File: config.mk
export PLATFORM = asap7
export DESIGN_NAME = banco_registradores
export DESIGN_NICKNAME = d
export VERILOG_FILES = /design/src/rtl/banco_registradores_pkg.sv /design/src/rtl/banco_registradores_cell.sv /design/src/rtl/banco_registradores.sv
export SDC_FILE = /design/constraint.sdc
export NUM_CORES = 2
export LEC_CHECK = 0
export BUFFER_PORTS_ARGS = -buffer_cell BUFx2_ASAP7_75t_R
export CAP_MARGIN = 10
export CORE_UTILIZATION = 40
export CORNER = TC
export CTS_CLUSTER_DIAMETER = 15
export DETAILED_ROUTE_END_ITERATION = 10
export SLEW_MARGIN = 20
export SYNTH_ARGS = -nofsm -noshare
export SYNTH_HDL_FRONTEND = slang
export SYNTH_SLANG_ARGS = --single-unit
File: constraint.sdc
# times in ps, capacitances in fF
create_clock -name ck -period 6040 [get_ports ck]
set_input_delay 1208 -clock ck [delete_from_list [all_inputs] [get_ports ck]]
set_output_delay 1208 -clock ck [all_outputs]
set_load 5 [all_outputs]
File: src/rtl/banco_registradores_pkg.sv
// Shared sizing defaults for the MIPS-style register file.
package banco_registradores_pkg;

  localparam int unsigned BANCO_DATA_WIDTH = 32;
  localparam int unsigned BANCO_ADDR_WIDTH = 5;

endpackage

File: src/rtl/banco_registradores_cell.sv
// One register of the file: DATA_WIDTH flop with asynchronous clear and write enable.
module banco_reg_cell
  import banco_registradores_pkg::*;
#(
  parameter int unsigned DATA_WIDTH = BANCO_DATA_WIDTH
) (
  input  logic                  ck,
  input  logic                  reset_banco,
  input  logic                  en,
  input  logic [DATA_WIDTH-1:0] d,
  output logic [DATA_WIDTH-1:0] q
);

  // Asynchronous clear has priority over a coincident enabled write.
  always_ff @(posedge ck or posedge reset_banco) begin
    if (reset_banco) begin
      q <= '0;
    end else if (en) begin
      q <= d;
    end
  end

endmodule

File: src/rtl/banco_registradores.sv
// 2**ADDR_WIDTH-entry register file: two combinational read ports, one synchronous write port,
// register 0 hardwired to zero.
module banco_registradores
  import banco_registradores_pkg::*;
#(
  parameter int unsigned DATA_WIDTH = BANCO_DATA_WIDTH,
  parameter int unsigned ADDR_WIDTH = BANCO_ADDR_WIDTH
) (
  input  logic                  ck,
  input  logic                  reset_banco,
  input  logic [ADDR_WIDTH-1:0] A1,
  input  logic [ADDR_WIDTH-1:0] A2,
  input  logic [ADDR_WIDTH-1:0] A3,
  input  logic [DATA_WIDTH-1:0] WD3,
  input  logic                  WE3,
  output logic [DATA_WIDTH-1:0] RD1,
  output logic [DATA_WIDTH-1:0] RD2
);

  localparam int unsigned NREGS = 2 ** ADDR_WIDTH;

  logic [DATA_WIDTH-1:0] regs [NREGS];
  logic [NREGS-1:1]      wr_en;

  // Write decoder: one-hot of A3 gated by WE3; entry 0 has no storage so no enable.
  always_comb begin
    wr_en = '0;
    for (int i = 1; i < int'(NREGS); i++) begin
      wr_en[i] = WE3 && (A3 == ADDR_WIDTH'(i));
    end
  end

  assign regs[0] = '0;

  for (genvar g = 1; g < int'(NREGS); g++) begin : g_cell
    banco_reg_cell #(
      .DATA_WIDTH (DATA_WIDTH)
    ) u_cell (
      .ck          (ck),
      .reset_banco (reset_banco),
      .en          (wr_en[g]),
      .d           (WD3),
      .q           (regs[g])
    );
  end

  // Read muxes; entry 0 is the constant zero, so no special case is needed here.
  always_comb begin
    RD1 = regs[A1];
    RD2 = regs[A2];
  end

endmodule

After elaboration in Yosys (flattened, before gate mapping)
Cells that the tools add are included.
Widths: inputs -> output; s select.
Word-level totals
  word-level logic and storage cells: 103
  input port bits: 50
  output and inout port bits: 64
  bits in registers: 992
Operators by class
  reduce and logical (&&, ||, !) cells: 31
  muxes and demuxes: 6
  magnitude comparators: 2
  bitwise operators: 2
  eq/ne operators: 31
Operator list (count)
  $bmux 32 s5: 2
  $mux 32: 4
  $eq 5x5->1 const B: 16
  $eq 5x4->1 const B: 8
  $logic_and 1x1->1: 31
  $eq 5x3->1 const B: 4
  $ge 6x6->1 const B: 2
  $not 5->6: 2
  $eq 5x2->1 const B: 2
  $eq 5x1->1 const B: 1

Depth between registers and ports, before layout
  depth in word-level cells: 4
  gate-level depth with buffers: 8
  mapped depth without buffers: 5

Hierarchy
From an unflattened synthesis, not the netlist that was laid out.
Second synthesis, totals
  cell total of the unflattened synthesis: 8577
  area, all modules: 1036.798 um^2
By module, submodules not included
  banco_reg_cell: cells each 169, times used 31, seq. area each 12.131 um^2, area an instance 22.628 um^2
  banco_registradores: cells each 3338, times used 1, seq. area each 0.000 um^2, area an instance 335.325 um^2

Least setup slack after synthesis
Ideal clock, no wire load.
  path kind: input port to output port
  start point: input port A1[0]
  end point: output port RD1[22]
  setup slack: 3418.7 ps
  buffers on the path: 3
  data required time: 4832.0 ps
  stages: 8
  arrival time: 1413.3 ps
  cells stage by stage: BUFx6f -> INVx2 -> BUFx2 -> BUFx2 -> AO21x1 -> OA221x2 -> AOI221x1 -> AO31x2
On the way
  longest elaborated chain between the ends: 4
RTL lines
  start, declared: RTL line banco_registradores.sv:11  | input logic [ADDR_WIDTH-1:0] A1,
  $not 5->6 (not written as such): RTL line banco_registradores.sv:49  | RD1 = regs[A1];
  $bmux 32 s5: RTL line banco_registradores.sv:49
  $mux 32 (not written as such) (2 in series): RTL line banco_registradores.sv:49
  end, declared: RTL line banco_registradores.sv:16  | output logic [DATA_WIDTH-1:0] RD1,
No other way between the ends. The select of a mux whose other input is x is not followed.

Worst setup path in the final report
  start point: input port A1[0]
  end point: output port RD1[2]
The elaborated chain is that of the path after synthesis.

==> out/metrics.cfg <==
[power]
power_per_cell_area_nw_per_um2 = 650
power.static_leakage_uw = 0.692
worst_ir_drop_vdd_mv = 0.419

[global_routing]
via_count_of_the_first_global_routing_pass = 60200
grt.total_usage = 0.133
grt_start_max_net_pins = 177
overall_overflow_remaining_after_global_route = 0
first_pass_grt_wire_length_um = 41000

[logic_synthesis]
synthDominantAreaCellType = DFFASRHQNx1_ASAP7_75t_R
share_of_the_synthesized_area_in_compound_gates_ao_oa_aoi_oai = 0.338
synth.yosys.seq_area_share = 0.399
post_synth_num_cell_types = 27
ys_top_cells_by_area = DFFASRHQNx1_ASAP7_75t_R (40%), NAND2x1_ASAP7_75t_R (14%), OA21x2_ASAP7_75t_R (12%), OA211x2_ASAP7_75t_R (9.5%), AO21x1_ASAP7_75t_R (4.8%)
synthDominantCellAreaShare = 0.399
post_synth_xor_area_fraction = 0
postSynthCellCount = 6858
post_synth_fa_ha_maj_area_fraction = 0
synth_area_um2 = 941
synth_warn = 1
yosys.area_share.simple = 0.178
yosys_register_bits = 992
synth_area_per_cell_um2 = 0.137
dominant_combinational_cell_family_by_area_after_synthesis = compound AO/OA/AOI/OAI gates

[timing]
report.final.slew_viol_count = 0
final-hold-violation-count = 0
fin_skew_ps = 0
slew_headroom = 0.113
worst_pin_slew_ps = 284
setup_repair_after_global_routing_missed_its_margin = no
max_freq_ghz = 0.331
finalCritPeriodShare = 0.500
min_period_ps = 3018
finalSetupViolCount = 0
final.setup.tns_ps = 0

[setup_path]
crit_required_ps = 4832
critPathKind = in2out
timing.critical_path.from_type = input port
worstRegToRegCells = 2
worstSetupEndpoint = RD1[2]
worst-endpoint-arrival_ps = 1810
rrSetupSlack_ps = 5899
critical_path.reg2reg.endpoint = g_cell[19].u_cell.q[5]
worst_setup_end_kind = output port
crit_fanout = 106
worst_setup_path_startpoint = A1[0]
rr_startpoint = g_cell[19].u_cell.q[5]

[clocking]
clkLatencyLatePin_ps = 95
cts_hold_buffers = 0
clk_transition_reported_paths_ps = 19
clock_sinks = 992
tritoncts = done
clock_tree.htree_level_count = 2
clock_path_buffers = 3
clock_tree.root_cell = BUFx16f_ASAP7_75t_R
cts_repair_resize_count = 0
numCtsBuffers = 56
postCtsSetupRepairBufs = 0

[drt]
drt_first_pass_iters = 5
drt-total-wl_um = 29400
route.antenna.remaining_nets = 0
drt-wirelength-per-cell_um = 3.72
route.detailed.vias_per_inst = 9.26
drc_errors = 0
dr_total_vias = 73200
number_of_drc_markers_in_iteration_0 = 2049

[placed_design]
dpl_cell_area_um2 = 959
post-dp-hpwl_um = 16200
buffer_ports.inserted = 113
gp_congestion = 0.574
place_inst = 7788

[layout]
most_flops_register = g_cell.u_cell.q
area_delta_synth_final_pct = 5.76
finish.cell_count_without_fillers = 7905
drive_gt1_frac = 0.339
finalNetCount = 7465
largest_register_ffs = 992
antenna_cells = 0
layout_top_registers = g_cell.u_cell.q (992)
finalInstanceArea_um2 = 996

[min_path]
hold_path.class = reg2reg
hold-path-cell-count = 2

[run]
max_capacitance_violation_total = 0

[die]
rows = 179
i_o_pin_count = 114
core_area_um2 = 2340
die_height_um = 50.5
design.die.area_um2 = 2550
die_width_um = 50.5
initial_utilization = 0.402

[status]
status = completed

[power by group]
part           switching, uW  total, uW  leakage, uW  internal (uW)
Clock                   72.6        179       0.0470            106
Combinational           94.8        202        0.456            107
Sequential              32.9        266        0.189            233
Total                    200        647        0.692            446
[metal layers]
metal	track usage	vias up	wire [um]
M1	-	23800	-
M2	0.329	42900	10700
M3	0.267	6102	14000
M4	0.0361	354	4100
M5	0.0178	12	580
M6	0	2	5
M7	0	-	0
[how the worst min path moves through the flow]
stage,startpoint,endpoint,slack (ps)
floorplan,g_cell[16].u_cell.q[0],g_cell[16].u_cell.q[0],69
global placement,g_cell[16].u_cell.q[6],g_cell[16].u_cell.q[6],70
detailed placement,g_cell[16].u_cell.q[1],g_cell[16].u_cell.q[1],70
CTS,g_cell[16].u_cell.q[1],g_cell[16].u_cell.q[1],71
global route,g_cell[24].u_cell.q[29],g_cell[24].u_cell.q[29],72
finish,g_cell[28].u_cell.q[0],g_cell[28].u_cell.q[0],70
[synthesized netlist by cell type, drive strengths merged]
master	count
AND3	64
TIEHI	1
AND2	137
OA211	768
AO31	64
OA21	1120
OR2	2
BUF	741
AND4	6
AOI211	64
OR5	5
NAND2	1469
DFFASRHQN	992
AO21	512
NOR2	65
OA221	64
OAI21	128
INV	462
OR4	130
AOI221	64
[final cells by class]
type	count	area (um2)
Inverter	462	20.5
Clock buffer	88	28.9
Clock inverter	12	1.04
Tie cell	992	43.4
Tap cell	448	13.1
Multi-Input combinational cell	4662	485
Timing Repair Buffer	249	27.6
Fill cell	11400	1350
Sequential cell	992	376
[kinds of logic (layout without fill, tap and decap cells)]
group	after synthesis	in the layout
flops	992	992
other cells	1	992
buf+inv	1203	811
compound gates	2784	2784
simple gates	1878	1878
[layout by cell type (no fill, tap or decap), drive strengths merged, types with 5 or more instances in the layout]
| master | count |
|---|---|
| OAI21 | 128 |
| NAND2 | 1469 |
| INV | 474 |
| OR4 | 130 |
| AOI221 | 64 |
| OR5 | 5 |
| OA211 | 768 |
| AND3 | 64 |
| NOR2 | 65 |
| AO31 | 64 |
| AOI211 | 64 |
| AO21 | 512 |
| TIEHI | 992 |
| OA221 | 64 |
| AND4 | 6 |
| DFFASRHQN | 992 |
| OA21 | 1120 |
| AND2 | 137 |
| BUF | 337 |
[critical path, stage by stage]
cell	delay, ps
BUFx8_ASAP7_75t_R	33
BUFx10_ASAP7_75t_R	50
BUFx24_ASAP7_75t_R	46
BUFx24_ASAP7_75t_R	53
BUFx6f_ASAP7_75t_R	66
OA211x2_ASAP7_75t_R	77
OA21x2_ASAP7_75t_R	26
OR4x1_ASAP7_75t_R	40
AO31x2_ASAP7_75t_R	28
BUFx2_ASAP7_75t_R	30
[metrics by stage]
| stage | worst slack, ps | power, uW | hold WS [ps] | utilization |
|---|---|---|---|---|
| detailed placement | 3057 | 468 | 70.2 | 0.410 |
| global placement | 3052 | 466 | 70.5 | 0.410 |
| CTS | 3054 | 644 | 70.5 | 0.423 |
| floorplan | 2045 | 458 | 69.0 | - |
| finish | 3022 | 647 | 70.3 | 0.425 |
| global route | 3022 | 663 | 71.6 | 0.425 |
No activity file was read; power rests on OpenSTA's default activity.
